===== src/rtl/alu_secuenciador.sv =====
// Issue-side sequencer for the 7-bit shift+ALU datapath.
// Takes requests over valid/ready, drives registered A/B/ALUControl into the
// combinational ALU, captures the ALU result one cycle later and returns it
// over a valid/ready response channel. Supports accumulator chaining.
// Optional feature macro: ALU_SEQ_STICKY_EN (sticky CarryOut/Overflow flags
// with flags_clr). When undefined the sticky outputs are tied low.
module alu_secuenciador #(
  parameter int OP_W  = 7,
  parameter int RES_W = OP_W + 1,
  parameter int CNT_W = 16
) (
  input  logic             clk,
  input  logic             reset,
  input  logic             req_valid,
  output logic             req_ready,
  input  logic [OP_W-1:0]  req_A,
  input  logic [OP_W-1:0]  req_B,
  input  logic [3:0]       req_Control,
  input  logic             req_chain,
  output logic [OP_W-1:0]  A,
  output logic [OP_W-1:0]  B,
  output logic [3:0]       ALUControl,
  input  logic [RES_W-1:0] Resultado,
  input  logic             CarryOut,
  input  logic             Overflow,
  input  logic             Cero,
  output logic             rsp_valid,
  input  logic             rsp_ready,
  output logic [RES_W-1:0] rsp_Resultado,
  output logic [2:0]       rsp_flags,
  output logic             sticky_CarryOut,
  output logic             sticky_Overflow,
  input  logic             flags_clr,
  output logic [CNT_W-1:0] op_count
);

  typedef enum logic [1:0] {
    IDLE = 2'd0,
    EXEC = 2'd1,
    RESP = 2'd2
  } state_t;

  state_t state;

  // Only the low OP_W bits of the previous result are ever reused as A, so the
  // carry bit of Resultado is dropped at the point of storage.
  logic [OP_W-1:0] last_Resultado;

  // Ready is a pure decode of the state register.
  assign req_ready = (state == IDLE);

  // Sequencer FSM: accept, let the ALU settle one cycle, then hold the response.
  always_ff @(posedge clk) begin
    if (reset) begin
      state          <= IDLE;
      A              <= '0;
      B              <= '0;
      ALUControl     <= '0;
      rsp_valid      <= 1'b0;
      rsp_Resultado  <= '0;
      rsp_flags      <= '0;
      op_count       <= '0;
      last_Resultado <= '0;
    end else begin
      case (state)
        IDLE: begin
          if (req_valid) begin
            A          <= req_chain ? last_Resultado : req_A;
            B          <= req_B;
            ALUControl <= req_Control;
            state      <= EXEC;
          end
        end
        EXEC: begin
          rsp_Resultado <= Resultado;
          rsp_flags     <= {CarryOut, Overflow, Cero};
          rsp_valid     <= 1'b1;
          state         <= RESP;
        end
        RESP: begin
          if (rsp_ready) begin
            op_count       <= op_count + CNT_W'(1);
            last_Resultado <= rsp_Resultado[OP_W-1:0];
            rsp_valid      <= 1'b0;
            state          <= IDLE;
          end
        end
        default: begin
          state <= IDLE;
        end
      endcase
    end
  end

`ifdef ALU_SEQ_STICKY_EN
  // Sticky flags: a capture that sees the flag set takes priority over a clear.
  always_ff @(posedge clk) begin
    if (reset) begin
      sticky_CarryOut <= 1'b0;
      sticky_Overflow <= 1'b0;
    end else begin
      if ((state == EXEC) && CarryOut) begin
        sticky_CarryOut <= 1'b1;
      end else if (flags_clr) begin
        sticky_CarryOut <= 1'b0;
      end
      if ((state == EXEC) && Overflow) begin
        sticky_Overflow <= 1'b1;
      end else if (flags_clr) begin
        sticky_Overflow <= 1'b0;
      end
    end
  end
`else
  // Sticky flags compiled out; the clear input has no effect.
  logic unused_flags_clr;
  assign unused_flags_clr = flags_clr;
  assign sticky_CarryOut  = 1'b0;
  assign sticky_Overflow  = 1'b0;
`endif

endmodule

===== config.mk =====
export PLATFORM = asap7
export DESIGN_NAME = alu_secuenciador
export DESIGN_NICKNAME = d
export VERILOG_FILES = /design/src/rtl/alu_secuenciador.sv
export SDC_FILE = /design/constraint.sdc
export NUM_CORES = 1
export LEC_CHECK = 0
export BUFFER_PORTS_ARGS = -buffer_cell BUFx4_ASAP7_75t_R
export CAP_MARGIN = 30
export CORE_UTILIZATION = 31
export CORNER = TC
export CTS_CLUSTER_SIZE = 14
export DETAILED_ROUTE_END_ITERATION = 7
export SLEW_MARGIN = 25
export SYNTH_ARGS = -nofsm -noshare
export SYNTH_HDL_FRONTEND = slang
export SYNTH_SLANG_ARGS = --single-unit

===== constraint.sdc =====
# times in ps, capacitances in fF
create_clock -name clk -period 620 [get_ports clk]
set_clock_uncertainty 10 [all_clocks]
set_input_delay 93 -clock clk [delete_from_list [all_inputs] [get_ports clk]]
set_output_delay 93 -clock clk [all_outputs]
set_load 2 [all_outputs]

# == After elaboration in Yosys (flattened, before gate mapping) ==
# Index checks and enable logic that the tools add are counted.
# totals
regBits,55
inputBits,35
output_inout_bits,49
word_cells,26
# classes
add_sub_neg,1
n_eq_ne,4
n_mux,6
reduce_logical,6
# ops
cell,count
adder 16 x 1 -> 16 bit (second input constant),1
AND reduction 2 bit,4
two-way mux 7 bit,1
one-hot mux 2 bit (3 select lines),1
two-way mux 2 bit,2
inequality test 2 bit (second input constant),2
equality test 2 x 1 -> 1 bit (second input constant),1
equality test 2 bit (second input constant),1
zero test 2 bit,1
one-hot mux 1 bit (2 select lines),1
nonzero test 2 bit,1
two-way mux 1 bit,1

# == Depth between registers and ports, before layout ==
# Gate-level depths: netlist (run 1).
# logic_depth
ltp_word,3
mapped_depth,7
mapped_depth_nobuf,4

# == Least setup slack after synthesis (run 1) ==
# Ideal clock, no wire load.
# synth_path
kind,flip-flop to flip-flop
from,register op_count[6]
to,register op_count[14]
setup_ps,20.9
arrival_ps,230.9
required_time_ps,589.1
setup_slack_ps,358.2
stages_incl_launch_ff,6
path_buffers,1
synth_period_minus_slack_ps,261.8
path_cell_list,DFFHQNx1 > OR3x1 > BUFx2 > OR4x1 > OR5x1 > OAI21x1
# synth_via
elab_chain_len,1
# synth_lines
element,line,source
"start, declared",34,output logic [CNT_W-1:0] op_count
"start signal, assigned",82,op_count <= op_count + CNT_W'(1);
adder 16 x 1 -> 16 bit,82,
# No other way between the ends.
# A chain may end at the register's enable or synchronous reset.

# == Final worst setup path (run 1) ==
# layout_path
from,register state[1]
to,output port req_ready
# layout_via
elab_chain_len,1
# layout_lines
element,line,source
"start, declared",43,state_t state;
"start signal, assigned",55,state <= IDLE;
"start signal, assigned",71,state <= EXEC;
"start signal, assigned",78,state <= RESP;
zero test 2 bit,50,assign req_ready = (state == IDLE);
"end, declared",15,"output logic req_ready,"
# No other way between the ends.

==> metrics.txt, run 1 <==
# TYPE chip_impl_metric gauge
chip_impl_info{name="start_kind",value="flop"} 1
chip_impl_metric{name="power_per_cell_area",unit="nW/um2"} 4600
chip_impl_metric{name="pwr_total",unit="mW"} 0.209
chip_impl_metric{name="die_width",unit="um"} 12.8
chip_impl_info{name="holdCritPathClass",value="reg2reg"} 1
chip_impl_info{name="tritoncts",value="built"} 1
chip_impl_metric{name="finalWorstPathRequiredPeriod",unit="ps"} 347
chip_impl_metric{name="largest_net_degree_at_the_start_of_global_routing",unit=""} 44
chip_impl_metric{name="count_of_endpoints_failing_setup_in_the_final_report",unit=""} 0
chip_impl_metric{name="drive_gt1_share",unit="%"} 43.7
chip_impl_metric{name="whs",unit="ps"} 47.5
chip_impl_info{name="setup.worst_path.end_class",value="output pin"} 1
chip_impl_metric{name="post-route-period-util",unit="%"} 55.9
chip_impl_metric{name="syn_area_per_cell",unit="um2"} 0.128
chip_impl_metric{name="fin_tns_setup",unit="ps"} 0
chip_impl_metric{name="grt_use_total",unit="%"} 5.37
chip_impl_metric{name="timing.critical_path.required",unit="ps"} 517
chip_impl_metric{name="cts.hold.buffers_added",unit=""} 0
chip_impl_metric{name="finalNonFillerCells",unit=""} 428
chip_impl_metric{name="cts_buffers",unit=""} 5
chip_impl_metric{name="postSynthCellCount",unit=""} 281
chip_impl_metric{name="fmax",unit="MHz"} 2890
chip_impl_metric{name="flow.area_growth_from_synthesis",unit="%"} 27.1
chip_impl_metric{name="detail_route.wirelength",unit="um"} 726
chip_impl_metric{name="post_drt_via_cell_ratio",unit=""} 6.05
chip_impl_metric{name="floorplan.initialDensity",unit="%"} 31.9
chip_impl_info{name="status",value="complete, no violations"} 1
chip_impl_metric{name="grt_first_pass_wirelength",unit="mm"} 1.14
chip_impl_metric{name="cts_max_path_buffers",unit=""} 2
chip_impl_metric{name="timing_max_transition_violations_final",unit=""} 0
chip_impl_metric{name="die-area",unit="um2"} 163
chip_impl_metric{name="postCtsResizedCells",unit=""} 0
chip_impl_metric{name="yosys.cell_types.count",unit=""} 24
chip_impl_metric{name="placed_cells",unit=""} 420
chip_impl_info{name="timing_worst_setup_path_type",value="reg2out"} 1
chip_impl_metric{name="nets",unit=""} 384
chip_impl_metric{name="final_ant_viol_nets",unit=""} 0
chip_impl_metric{name="yosys_warnings",unit=""} 1
chip_impl_metric{name="dp_slack",unit="ps"} 298
chip_impl_metric{name="antennaDiodeCount",unit=""} 0
chip_impl_metric{name="design.portCount",unit=""} 84
chip_impl_info{name="cts.root.buffer_cell",value="BUFx4"} 1
chip_impl_metric{name="power.ir.vdd_worst",unit="mV"} 2.02
chip_impl_metric{name="timing.max_cap.violations",unit=""} 0
chip_impl_metric{name="level_count_of_the_clock_h_tree",unit=""} 2
chip_impl_metric{name="post_detailed_route_wirelength_per_cell",unit="um"} 1.70
chip_impl_metric{name="clock_input_transition_at_the_sequential_cells_of_the_worst_setup_and_hold_paths",unit="ps"} 31
chip_impl_metric{name="leakagePower",unit="nW"} 43.0
chip_impl_metric{name="cts.repair_timing.setup_buffer_count",unit=""} 0
chip_impl_metric{name="initialDrtViolationCount",unit=""} 44
chip_impl_metric{name="synth-seq-cells",unit=""} 55
chip_impl_metric{name="cell_area_synth",unit="um2"} 35.9
chip_impl_metric{name="synth_top_cell_area_share",unit="%"} 44.7
chip_impl_metric{name="first_pass_iters",unit=""} 4
chip_impl_metric{name="cp_data_arrival_time",unit="ps"} 244
chip_impl_metric{name="seq_total_area_yosys",unit="%"} 44.7
chip_impl_metric{name="report.final.hold_viol_count",unit=""} 0
chip_impl_metric{name="core_area",unit="um2"} 113
chip_impl_metric{name="clock_sink_count",unit=""} 55
chip_impl_info{name="synth_top_cell_by_area",value="DFFHQNx1"} 1
chip_impl_metric{name="grt_overflow",unit=""} 0
chip_impl_metric{name="num_vias",unit=""} 2591
chip_impl_metric{name="clk_latency",unit="ps"} 60
chip_impl_metric{name="drcViolationCount",unit=""} 0
chip_impl_metric{name="fp-row-count",unit=""} 39
chip_impl_metric{name="worst_pin_slew",unit="ps"} 144
chip_impl_metric{name="critical_path_peak_fanout",unit=""} 18
chip_impl_metric{name="postLayoutSetupSlackWorst",unit="ps"} 273
chip_impl_metric{name="io_buffer_count",unit=""} 80
chip_impl_info{name="yosys-top-cells-area",value="DFFHQNx1 (45%), OA211x2 (12%), INVx1 (7.1%), OR2x2 (4.1%), NAND2x1 (3.9%)"} 1
chip_impl_metric{name="finalWeightedCongestion",unit=""} 0.519
chip_impl_metric{name="grt_pass1_vias",unit=""} 2437
chip_impl_metric{name="relSlewSlack",unit="%"} 55.0
chip_impl_metric{name="chipHeight",unit="um"} 12.8
chip_impl_metric{name="place.detailed.hpwl",unit="um"} 530
chip_impl_info{name="rsz0062_at_grt",value="false"} 1
## synthesized netlist by cell type
cell type / number
OA211x2: 37
TIELOx1: 1
BUFx3: 1
AOI21x1: 2
AND3x1: 10
AO21x1: 12
NOR3x1: 3
DFFHQNx1: 55
INVx1: 58
OR2x2: 17
NOR2x1: 1
OR4x2: 1
AND2x2: 5
OAI21x1: 12
OA21x2: 1
BUFx6f: 1
NAND2x1: 16
OR3x1: 9
OR4x1: 7
BUFx2: 17
BUFx4f: 1
XNOR2x2: 3
OR5x1: 4
AOI211x1: 7
## kinds of logic (layout without fill, tap and decap cells)
family          after synthesis  in the layout  share of synthesized area [%]
buf+inv                      78            146                           11.5
xor+xnor                      3              3                           1.34
other cells                   1              2                          0.122
flops                        55             55                           44.7
simple gates                 73             73                           19.1
compound gates               71             71                           23.2
## per-stage QoR
| stage | utilization [%] | area (um2) |
|---|---|---|
| 4_1_cts | 40.5 | 45.6 |
| 3_3_place_gp | 39.8 | 44.8 |
| 6_report | 40.5 | 45.6 |
| 2_1_floorplan | - | 35.9 |
| 5_1_grt | 40.5 | 45.6 |
| 3_5_place_dp | 39.8 | 44.8 |
## report_power, final
part	switching (mW)	leakage [nW]	total, mW	internal (mW)
Combinational	0.0166	29.8	0.0398	0.0232
Sequential	0.00325	12.3	0.115	0.112
Clock	0.0343	0.929	0.0546	0.0203
Total	0.0541	43.0	0.209	0.155
## critical path, cell delays in order, from the launching register on
cell	delay, ps
DFFHQNx1	105
AND2x2	47
BUFx4	29
## sequential cells by signal, indices dropped and copies added (netlist names)
register / cells
last_Resultado: 7
op_count: 16
rsp_Resultado: 8
ALUControl: 4
rsp_valid: 1
rsp_flags: 3
B: 7
A: 7
state: 2
## layer usage
layer  global-route usage [%]  wire length, um
M2                       11.7              298
M3                       9.90              331
M4                       1.94               39
M5                       3.03               57
M6                          0                0
M7                          0                0
## layout by cell type, fill, tap and decap left out, types with 7 or more instances in the layout
| cell type | instances |
|---|---|
| INVx1 | 57 |
| OAI21x1 | 12 |
| OR3x1 | 9 |
| DFFHQNx1 | 55 |
| BUFx4 | 85 |
| OR4x1 | 7 |
| AO21x1 | 12 |
| NAND2x1 | 16 |
| AOI211x1 | 7 |
| OA211x2 | 37 |
| AND3x1 | 10 |
| OR2x2 | 17 |
## area by class of cell
type | instances | area [um2]
clock buffer | 7 | 0.700
clock inverter | 1 | 0.102
fill | 585 | 67.0
inverter | 58 | 2.55
multi-input combinational | 147 | 15.7
sequential | 55 | 16.0
tap | 78 | 2.27
tie | 2 | 0.0875
timing repair buffer | 80 | 8.16
## path summary, 6_finish.rpt
path | from | to | slack (ps) | cells after the start
setup / recovery | state[1] | req_ready | 273 | 2
hold / removal | A[2] | A[2] | 48 | 1
setup reg to reg | state[0] | op_count[15] | 292 | 4
hold reg to reg | A[2] | A[2] | 48 | 1
Note: power is estimated with default switching activity, not from simulation.
==> inputs of run 2 (changes only) <==
--- a/config.mk
+++ b/config.mk
@@ -5,6 +5,7 @@
 export SDC_FILE = /design/constraint.sdc
 export NUM_CORES = 1
 export LEC_CHECK = 0
+export ABC_AREA = 1
 export BUFFER_PORTS_ARGS = -buffer_cell BUFx4_ASAP7_75t_R
 export CAP_MARGIN = 30
 export CORE_UTILIZATION = 31
==> constraint.sdc (replaced) <==
# times in ps, capacitances in fF
create_clock -name clk -period 280 [get_ports clk]
set_clock_uncertainty 10 [all_clocks]
set_input_delay 42 -clock clk [delete_from_list [all_inputs] [get_ports clk]]
set_output_delay 42 -clock clk [all_outputs]
set_load 2 [all_outputs]
==> run 2 against run 1 <==
Non-clock buffer count grew 29; worst setup slack lost 250 ps; combinational power grew 150%; total power grew 130%; register-to-register slack lost 270 ps; critical path depth grew 4; critical path type is now reg2reg; critical endpoint is now op_count[11].
==> metrics.txt, run 2 <==
# TYPE chip_impl_metric gauge
chip_impl_metric{name="core_area",unit="um2"} 119
chip_impl_metric{name="dp_slack",unit="ps"} 23.7
chip_impl_metric{name="postSynth.asyncResetShare",unit="%"} 0
chip_impl_metric{name="total_switching_power",unit="mW"} 0.129
chip_impl_metric{name="finalWeightedCongestion",unit=""} 0.522
chip_impl_metric{name="pwr_total",unit="mW"} 0.473
chip_impl_metric{name="cp_data_arrival_time",unit="ps"} 293
chip_impl_metric{name="place.detailed.hpwl",unit="um"} 569
chip_impl_metric{name="die-area",unit="um2"} 171
chip_impl_info{name="postSynth.topFlopCell",value="DFFHQNx1"} 1
chip_impl_metric{name="floorplan.initialDensity",unit="%"} 32.0
chip_impl_metric{name="first_pass_iters",unit=""} 2
chip_impl_metric{name="xor_xnor_cell_area_share_of_the_yosys_netlist",unit="%"} 0
chip_impl_metric{name="timing.max_cap.violations",unit=""} 0
chip_impl_info{name="synth_comb_area_leader",value="compound AO/OA/AOI/OAI gates"} 1
chip_impl_metric{name="report.final.hold_viol_count",unit=""} 0
chip_impl_metric{name="seq_total_area_yosys",unit="%"} 42.2
chip_impl_metric{name="dpl_cell_area",unit="um2"} 48.0
chip_impl_metric{name="grt_pass1_vias",unit=""} 2782
chip_impl_metric{name="power_per_cell_area",unit="nW/um2"} 9350
chip_impl_info{name="synth.most_common_cell",value="OA21x2"} 1
chip_impl_metric{name="synth_compound_area_share",unit="%"} 26.1
chip_impl_metric{name="regArea",unit="um2"} 16.0
chip_impl_info{name="yosys-top-cells-area",value="DFFHQNx1 (42%), OA21x2 (17%), NOR2x1 (6.2%), INVx1 (6.0%), NAND2x1 (4.4%)"} 1
chip_impl_metric{name="power.share.switching",unit="%"} 27.2
chip_impl_info{name="mostFrequentLayoutCell",value="BUFx4"} 1
chip_impl_metric{name="clock_sink_count",unit=""} 55
chip_impl_metric{name="worst_pin_slew",unit="ps"} 116
chip_impl_info{name="layout_common_cells",value="BUFx4 (85), OA21x2 (62), DFFHQNx1 (55), INVx1 (52), NOR2x1 (27)"} 1
chip_impl_metric{name="final_ant_viol_nets",unit=""} 0
chip_impl_metric{name="placed_cells",unit=""} 456
chip_impl_info{name="timing.critical_path.from",value="state[0]"} 1
chip_impl_info{name="launching_point_of_the_worst_reg2reg_path",value="state[0]"} 1
chip_impl_metric{name="cts_buffers",unit=""} 5
chip_impl_metric{name="nets",unit=""} 442
chip_impl_metric{name="grt_overflow",unit=""} 0
chip_impl_metric{name="level_count_of_the_clock_h_tree",unit=""} 2
chip_impl_metric{name="fmax",unit="MHz"} 3950
chip_impl_metric{name="postSynthCellCount",unit=""} 304
chip_impl_metric{name="design_area",unit="um2"} 50.5
chip_impl_metric{name="nFillCells",unit=""} 634
chip_impl_info{name="max_flop_register",value="op_count"} 1
chip_impl_metric{name="detail_route.wirelength",unit="um"} 734
chip_impl_metric{name="finalWorstPathRequiredPeriod",unit="ps"} 253
chip_impl_metric{name="leakagePower",unit="nW"} 48.1
chip_impl_metric{name="synth-adder-area-share",unit="%"} 0
chip_impl_metric{name="grt_use_total",unit="%"} 5.67
chip_impl_metric{name="finalNonFillerCells",unit=""} 488
chip_impl_metric{name="clock_input_transition_at_the_sequential_cells_of_the_worst_setup_and_hold_paths",unit="ps"} 31
chip_impl_metric{name="timing_max_transition_violations_final",unit=""} 0
chip_impl_metric{name="power.share.sequential",unit="%"} 53.5
chip_impl_metric{name="post_drt_via_cell_ratio",unit=""} 5.57
chip_impl_info{name="rsz0062_at_grt",value="false"} 1
chip_impl_metric{name="synth-seq-cells",unit=""} 55
chip_impl_metric{name="design.portCount",unit=""} 84
chip_impl_metric{name="post_detailed_route_wirelength_per_cell",unit="um"} 1.50
chip_impl_metric{name="post-route-period-util",unit="%"} 90.5
chip_impl_metric{name="combined_area_of_the_multi_input_logic_cells",unit="um2"} 18.2
chip_impl_metric{name="synth_top_cell_area_share",unit="%"} 42.2
chip_impl_metric{name="cell_area_synth",unit="um2"} 38.0
chip_impl_metric{name="cts_max_path_buffers",unit=""} 2
chip_impl_metric{name="yosys.cell_types.count",unit=""} 25
chip_impl_info{name="hp-start",value="req_valid"} 1
chip_impl_metric{name="flow.area_growth_from_synthesis",unit="%"} 32.9
chip_impl_info{name="tritoncts",value="built"} 1
chip_impl_metric{name="yosys_warnings",unit=""} 1
chip_impl_info{name="status",value="complete, no violations"} 1
chip_impl_metric{name="p_clk_share",unit="%"} 25.5
chip_impl_metric{name="int_power",unit="mW"} 0.344
chip_impl_metric{name="gate_power_share",unit="%"} 21.0
chip_impl_metric{name="fin_tns_setup",unit="ps"} 0
chip_impl_info{name="start_kind",value="flop"} 1
chip_impl_metric{name="cts.repair_timing.setup_buffer_count",unit=""} 0
chip_impl_metric{name="io_buffer_count",unit=""} 80
chip_impl_metric{name="initialDrtViolationCount",unit=""} 50
chip_impl_metric{name="power.ir.vdd_worst",unit="mV"} 2.93
chip_impl_info{name="netlist_top_cells_count",value="OA21x2 (62), DFFHQNx1 (55), INVx1 (52), NOR2x1 (27), NAND2x1 (19)"} 1
chip_impl_metric{name="timing.critical_path.required",unit="ps"} 320
chip_impl_metric{name="relSlewSlack",unit="%"} 63.7
chip_impl_metric{name="chipHeight",unit="um"} 13.1
chip_impl_metric{name="grt_first_pass_wirelength",unit="mm"} 1.23
chip_impl_metric{name="drive_gt1_share",unit="%"} 50.0
chip_impl_metric{name="clk_latency",unit="ps"} 60
chip_impl_metric{name="largest_reg_flops",unit=""} 16
chip_impl_metric{name="fp-row-count",unit=""} 40
chip_impl_info{name="cts.root.buffer_cell",value="BUFx4"} 1
chip_impl_metric{name="regToRegSetupSlack",unit="ps"} 27
chip_impl_metric{name="drcViolationCount",unit=""} 0
chip_impl_metric{name="die_width",unit="um"} 13.1
chip_impl_metric{name="syn_area_per_cell",unit="um2"} 0.125
chip_impl_info{name="reg_top3",value="op_count (16), rsp_Resultado (8)"} 1
chip_impl_metric{name="synth_simple_gate_area_share",unit="%"} 21.7
chip_impl_info{name="holdCritPathClass",value="in2reg"} 1
chip_impl_metric{name="antennaDiodeCount",unit=""} 0
chip_impl_metric{name="critical_path_peak_fanout",unit=""} 10
chip_impl_metric{name="largest_net_degree_at_the_start_of_global_routing",unit=""} 23
chip_impl_info{name="timing_worst_setup_path_type",value="reg2reg"} 1
chip_impl_metric{name="num_vias",unit=""} 2719
chip_impl_metric{name="postLayoutSetupSlackWorst",unit="ps"} 26.6
chip_impl_metric{name="count_of_endpoints_failing_setup_in_the_final_report",unit=""} 0
chip_impl_info{name="setup.worst_path.end_class",value="flop"} 1
chip_impl_info{name="synth_top_cell_by_area",value="DFFHQNx1"} 1
==> run 2: path summary, 6_finish.rpt <==
kind                       end  cells past startpoint
max reg2reg       op_count[11]                      6
min                   state[0]                      3
min reg2reg  last_Resultado[2]                      1
max               op_count[11]                      6
==> run 2: critical path, cell delays in order (launching register included) <==
cell      delay (ps)
DFFHQNx1          78
NAND3x2           47
INVx4             28
NAND2x2           24
NOR2x1            19
AND2x2            25
NOR2x2            10
==> run 2: metrics by stage <==
step                utilization (%)  hold WS (ps)
floorplan                         -          34.6
global placement               40.3          42.4
detailed placement             40.3          43.0
CTS                            42.5          6.89
global route                   42.5          5.25
finish                         42.5          8.91
==> run 2: layout make-up <==
cell class / instances / area share (%)
Timing Repair Buffer: 109 / 20.7
Clock inverter: 3 / 0.577
Tap cell: 80 / 4.62
Multi-Input combinational cell: 177 / 36.0
Sequential cell: 55 / 31.7
Tie cell: 2 / 0.173
Inverter: 57 / 5.19
Clock buffer: 5 / 1.01
==> run 2: power groups by stage <==
stage / clock (mW) / combinational, mW / sequential, mW
floorplan: 0 / 0.0592 / 0.263
global placement: 0 / 0.0940 / 0.263
detailed placement: 0 / 0.0941 / 0.263
CTS: 0.124 / 0.100 / 0.253
global route: 0.131 / 0.104 / 0.254
finish: 0.121 / 0.0990 / 0.253
==> run 2: timing repair <==
action | 4_1_cts | 5_1_grt
resized for setup | 0 | 0
hold buffers | 24 | 0
hold endpoints to repair | 24 | 0
==> run 2: routing by layer <==
| metal | vias up | wire length, um | track usage [%] |
|---|---|---|---|
| M1 | 1155 | - | - |
| M2 | 1384 | 308 | 12.4 |
| M3 | 118 | 303 | 9.95 |
| M4 | 60 | 59 | 2.43 |
| M5 | 2 | 62 | 3.32 |
| M6 | 0 | 0 | 0 |
| M7 | - | 0 | 0 |
==> run 2: kinds of logic (layout without fill, tap and decap cells) <==
logic type,Yosys count,in the layout
flip-flops,55,55
AO/OA/AOI/OAI,96,96
other,1,2
AND/OR/NAND/NOR,81,81
buffers and inverters,71,174
==> inputs of run 3 (changes only) <==
==> constraint.sdc (replaced) <==
# times in ps, capacitances in fF
create_clock -name clk -period 330 [get_ports clk]
set_clock_uncertainty 10 [all_clocks]
set_input_delay 49.5 -clock clk [delete_from_list [all_inputs] [get_ports clk]]
set_output_delay 49.5 -clock clk [all_outputs]
set_load 2 [all_outputs]
==> run 3 against run 2 <==
Total power fell by 10%; non-clock buffer count fell by 13; clock power rose by 7%; first-iteration DRC count rose by 20%; combinational power fell by 18%; cell count fell by 2.7%; sequential share of layout area rose by 0.44 points; die area did not move; register-to-register slack improved by 31 ps; cell area fell by 1.4%; critical path type unchanged.
==> metrics.txt, run 3 (same netlist as run 2, synthesis figures left out) <==
# TYPE chip_impl_metric gauge
chip_impl_metric{name="finalNonFillerCells",unit=""} 475
chip_impl_metric{name="timing.max_cap.violations",unit=""} 0
chip_impl_metric{name="placed_cells",unit=""} 455
chip_impl_metric{name="die_width",unit="um"} 13.1
chip_impl_metric{name="drive_gt1_share",unit="%"} 48.4
chip_impl_metric{name="report.final.hold_viol_count",unit=""} 0
chip_impl_metric{name="grt_pass1_vias",unit=""} 2609
chip_impl_metric{name="place.detailed.hpwl",unit="um"} 559
chip_impl_metric{name="largest_reg_flops",unit=""} 16
chip_impl_info{name="layout_common_cells",value="BUFx4 (85), OA21x2 (62), DFFHQNx1 (55), INVx1 (52), NOR2x1 (27)"} 1
chip_impl_metric{name="nFillCells",unit=""} 671
chip_impl_metric{name="first_pass_iters",unit=""} 2
chip_impl_metric{name="clock_input_transition_at_the_sequential_cells_of_the_worst_setup_and_hold_paths",unit="ps"} 30
chip_impl_metric{name="power_per_cell_area",unit="nW/um2"} 8520
chip_impl_info{name="slowest_stage",value="DFFHQNx1"} 1
chip_impl_metric{name="cp_num_buf_inv",unit=""} 1
chip_impl_metric{name="max_stage_delay",unit="ps"} 78
chip_impl_metric{name="finalWeightedCongestion",unit=""} 0.525
chip_impl_metric{name="timing.critical_path.required",unit="ps"} 368
chip_impl_metric{name="antennaDiodeCount",unit=""} 0
chip_impl_metric{name="cts_max_path_buffers",unit=""} 2
chip_impl_metric{name="design_area",unit="um2"} 49.8
chip_impl_metric{name="cts.hold.buffers_added",unit=""} 1
chip_impl_metric{name="postLayoutSetupSlackWorst",unit="ps"} 57.2
chip_impl_metric{name="core_area",unit="um2"} 119
chip_impl_metric{name="whs",unit="ps"} 4.19
chip_impl_metric{name="io_buffer_count",unit=""} 80
chip_impl_metric{name="fmax",unit="MHz"} 3670
chip_impl_metric{name="num_vias",unit=""} 2619
chip_impl_metric{name="relSlewSlack",unit="%"} 64.9
chip_impl_metric{name="final_ant_viol_nets",unit=""} 0
chip_impl_metric{name="grt_first_pass_wirelength",unit="mm"} 1.14
chip_impl_metric{name="final_util",unit="%"} 41.9
chip_impl_metric{name="dpl_cell_area",unit="um2"} 47.8
chip_impl_metric{name="fin_tns_setup",unit="ps"} 0
chip_impl_info{name="mostFrequentLayoutCell",value="BUFx4"} 1
chip_impl_metric{name="power.ir.vdd_worst",unit="mV"} 3.26
chip_impl_info{name="cts.root.buffer_cell",value="BUFx4"} 1
chip_impl_info{name="tritoncts",value="built"} 1
chip_impl_metric{name="postCtsResizedCells",unit=""} 0
chip_impl_info{name="status",value="complete, no violations"} 1
chip_impl_metric{name="clock_sink_count",unit=""} 55
chip_impl_info{name="setup.worst_path.end_class",value="flop"} 1
chip_impl_info{name="timing_worst_setup_path_type",value="reg2reg"} 1
chip_impl_metric{name="timing_max_transition_violations_final",unit=""} 0
chip_impl_metric{name="die-area",unit="um2"} 171
chip_impl_metric{name="nets",unit=""} 429
chip_impl_info{name="reg_top3",value="op_count (16), rsp_Resultado (8)"} 1
chip_impl_metric{name="worst_pin_slew",unit="ps"} 112
chip_impl_metric{name="post-route-period-util",unit="%"} 82.7
chip_impl_metric{name="grt_overflow",unit=""} 0
chip_impl_metric{name="drcViolationCount",unit=""} 0
chip_impl_info{name="start_kind",value="flop"} 1
chip_impl_metric{name="critical_path_peak_fanout",unit=""} 14
chip_impl_metric{name="detail_route.wirelength",unit="um"} 715
chip_impl_info{name="rsz0062_at_grt",value="false"} 1
chip_impl_metric{name="dp_slack",unit="ps"} 54.9
chip_impl_metric{name="leakagePower",unit="nW"} 47.6
chip_impl_info{name="max_flop_register",value="op_count"} 1
chip_impl_metric{name="initialDrtViolationCount",unit=""} 60
chip_impl_metric{name="cts.repair_timing.setup_buffer_count",unit=""} 0
chip_impl_metric{name="cts_buffers",unit=""} 5
chip_impl_info{name="path_cells",value="NAND3x2 > INVx4 > NAND2x2 > NOR2x1 > AND2x2 > NOR2x2"} 1
chip_impl_info{name="crit_family",value="simple AND/OR/NAND/NOR gates"} 1
chip_impl_metric{name="flow.area_growth_from_synthesis",unit="%"} 31.1
chip_impl_metric{name="level_count_of_the_clock_h_tree",unit=""} 2
chip_impl_metric{name="cp_data_arrival_time",unit="ps"} 311
chip_impl_metric{name="grt_use_total",unit="%"} 5.32
chip_impl_metric{name="pwr_total",unit="mW"} 0.425
chip_impl_info{name="holdCritPathClass",value="in2reg"} 1
chip_impl_metric{name="post_detailed_route_wirelength_per_cell",unit="um"} 1.51
chip_impl_metric{name="floorplan.initialDensity",unit="%"} 32.0
chip_impl_metric{name="finalWorstPathRequiredPeriod",unit="ps"} 273
chip_impl_metric{name="chipHeight",unit="um"} 13.1
chip_impl_metric{name="largest_net_degree_at_the_start_of_global_routing",unit=""} 21
chip_impl_metric{name="post_drt_via_cell_ratio",unit=""} 5.51
chip_impl_metric{name="fp-row-count",unit=""} 40
chip_impl_metric{name="clk_latency",unit="ps"} 61
chip_impl_metric{name="design.portCount",unit=""} 84
chip_impl_metric{name="count_of_endpoints_failing_setup_in_the_final_report",unit=""} 0
==> run 3: worst paths after layout <==
| check | startpoint | endpoint | slack (ps) | depth (start not counted) |
|---|---|---|---|---|
| worst max-delay path | state[0] | op_count[11] | 57 | 6 |
| worst min-delay path | reset | op_count[3] | 4 | 2 |
| worst max register to register | state[0] | op_count[11] | 57 | 6 |
| worst min register to register | rsp_Resultado[4] | last_Resultado[4] | 38 | 1 |
==> run 3: per-layer routing <==
layer  up-vias  track usage, %  wire, um
M1        1129               -         -
M2        1323            11.4       295
M3         107            9.54       313
M4          60            2.24        50
M5           0            3.22        56
M6           0               0         0
M7           -               0         0
==> run 3: final cells by class <==
type | instances | area [um2] | share of cell area [%]
timing repair buffer | 96 | 9.45 | 19.0
inverter | 57 | 2.62 | 5.26
tie | 2 | 0.0875 | 0.175
clock buffer | 7 | 1.02 | 2.05
tap | 80 | 2.33 | 4.68
sequential | 55 | 16.0 | 32.2
clock inverter | 1 | 0.117 | 0.234
multi-input combinational | 177 | 18.2 | 36.5
==> run 3: where the power goes <==
| group | leakage, nW | switching [mW] | internal [mW] |
|---|---|---|---|
| sequential | 12.3 | 0.00485 | 0.210 |
| combinational | 33.8 | 0.0344 | 0.0468 |
| clock | 1.53 | 0.0660 | 0.0629 |
| total | 47.6 | 0.105 | 0.319 |
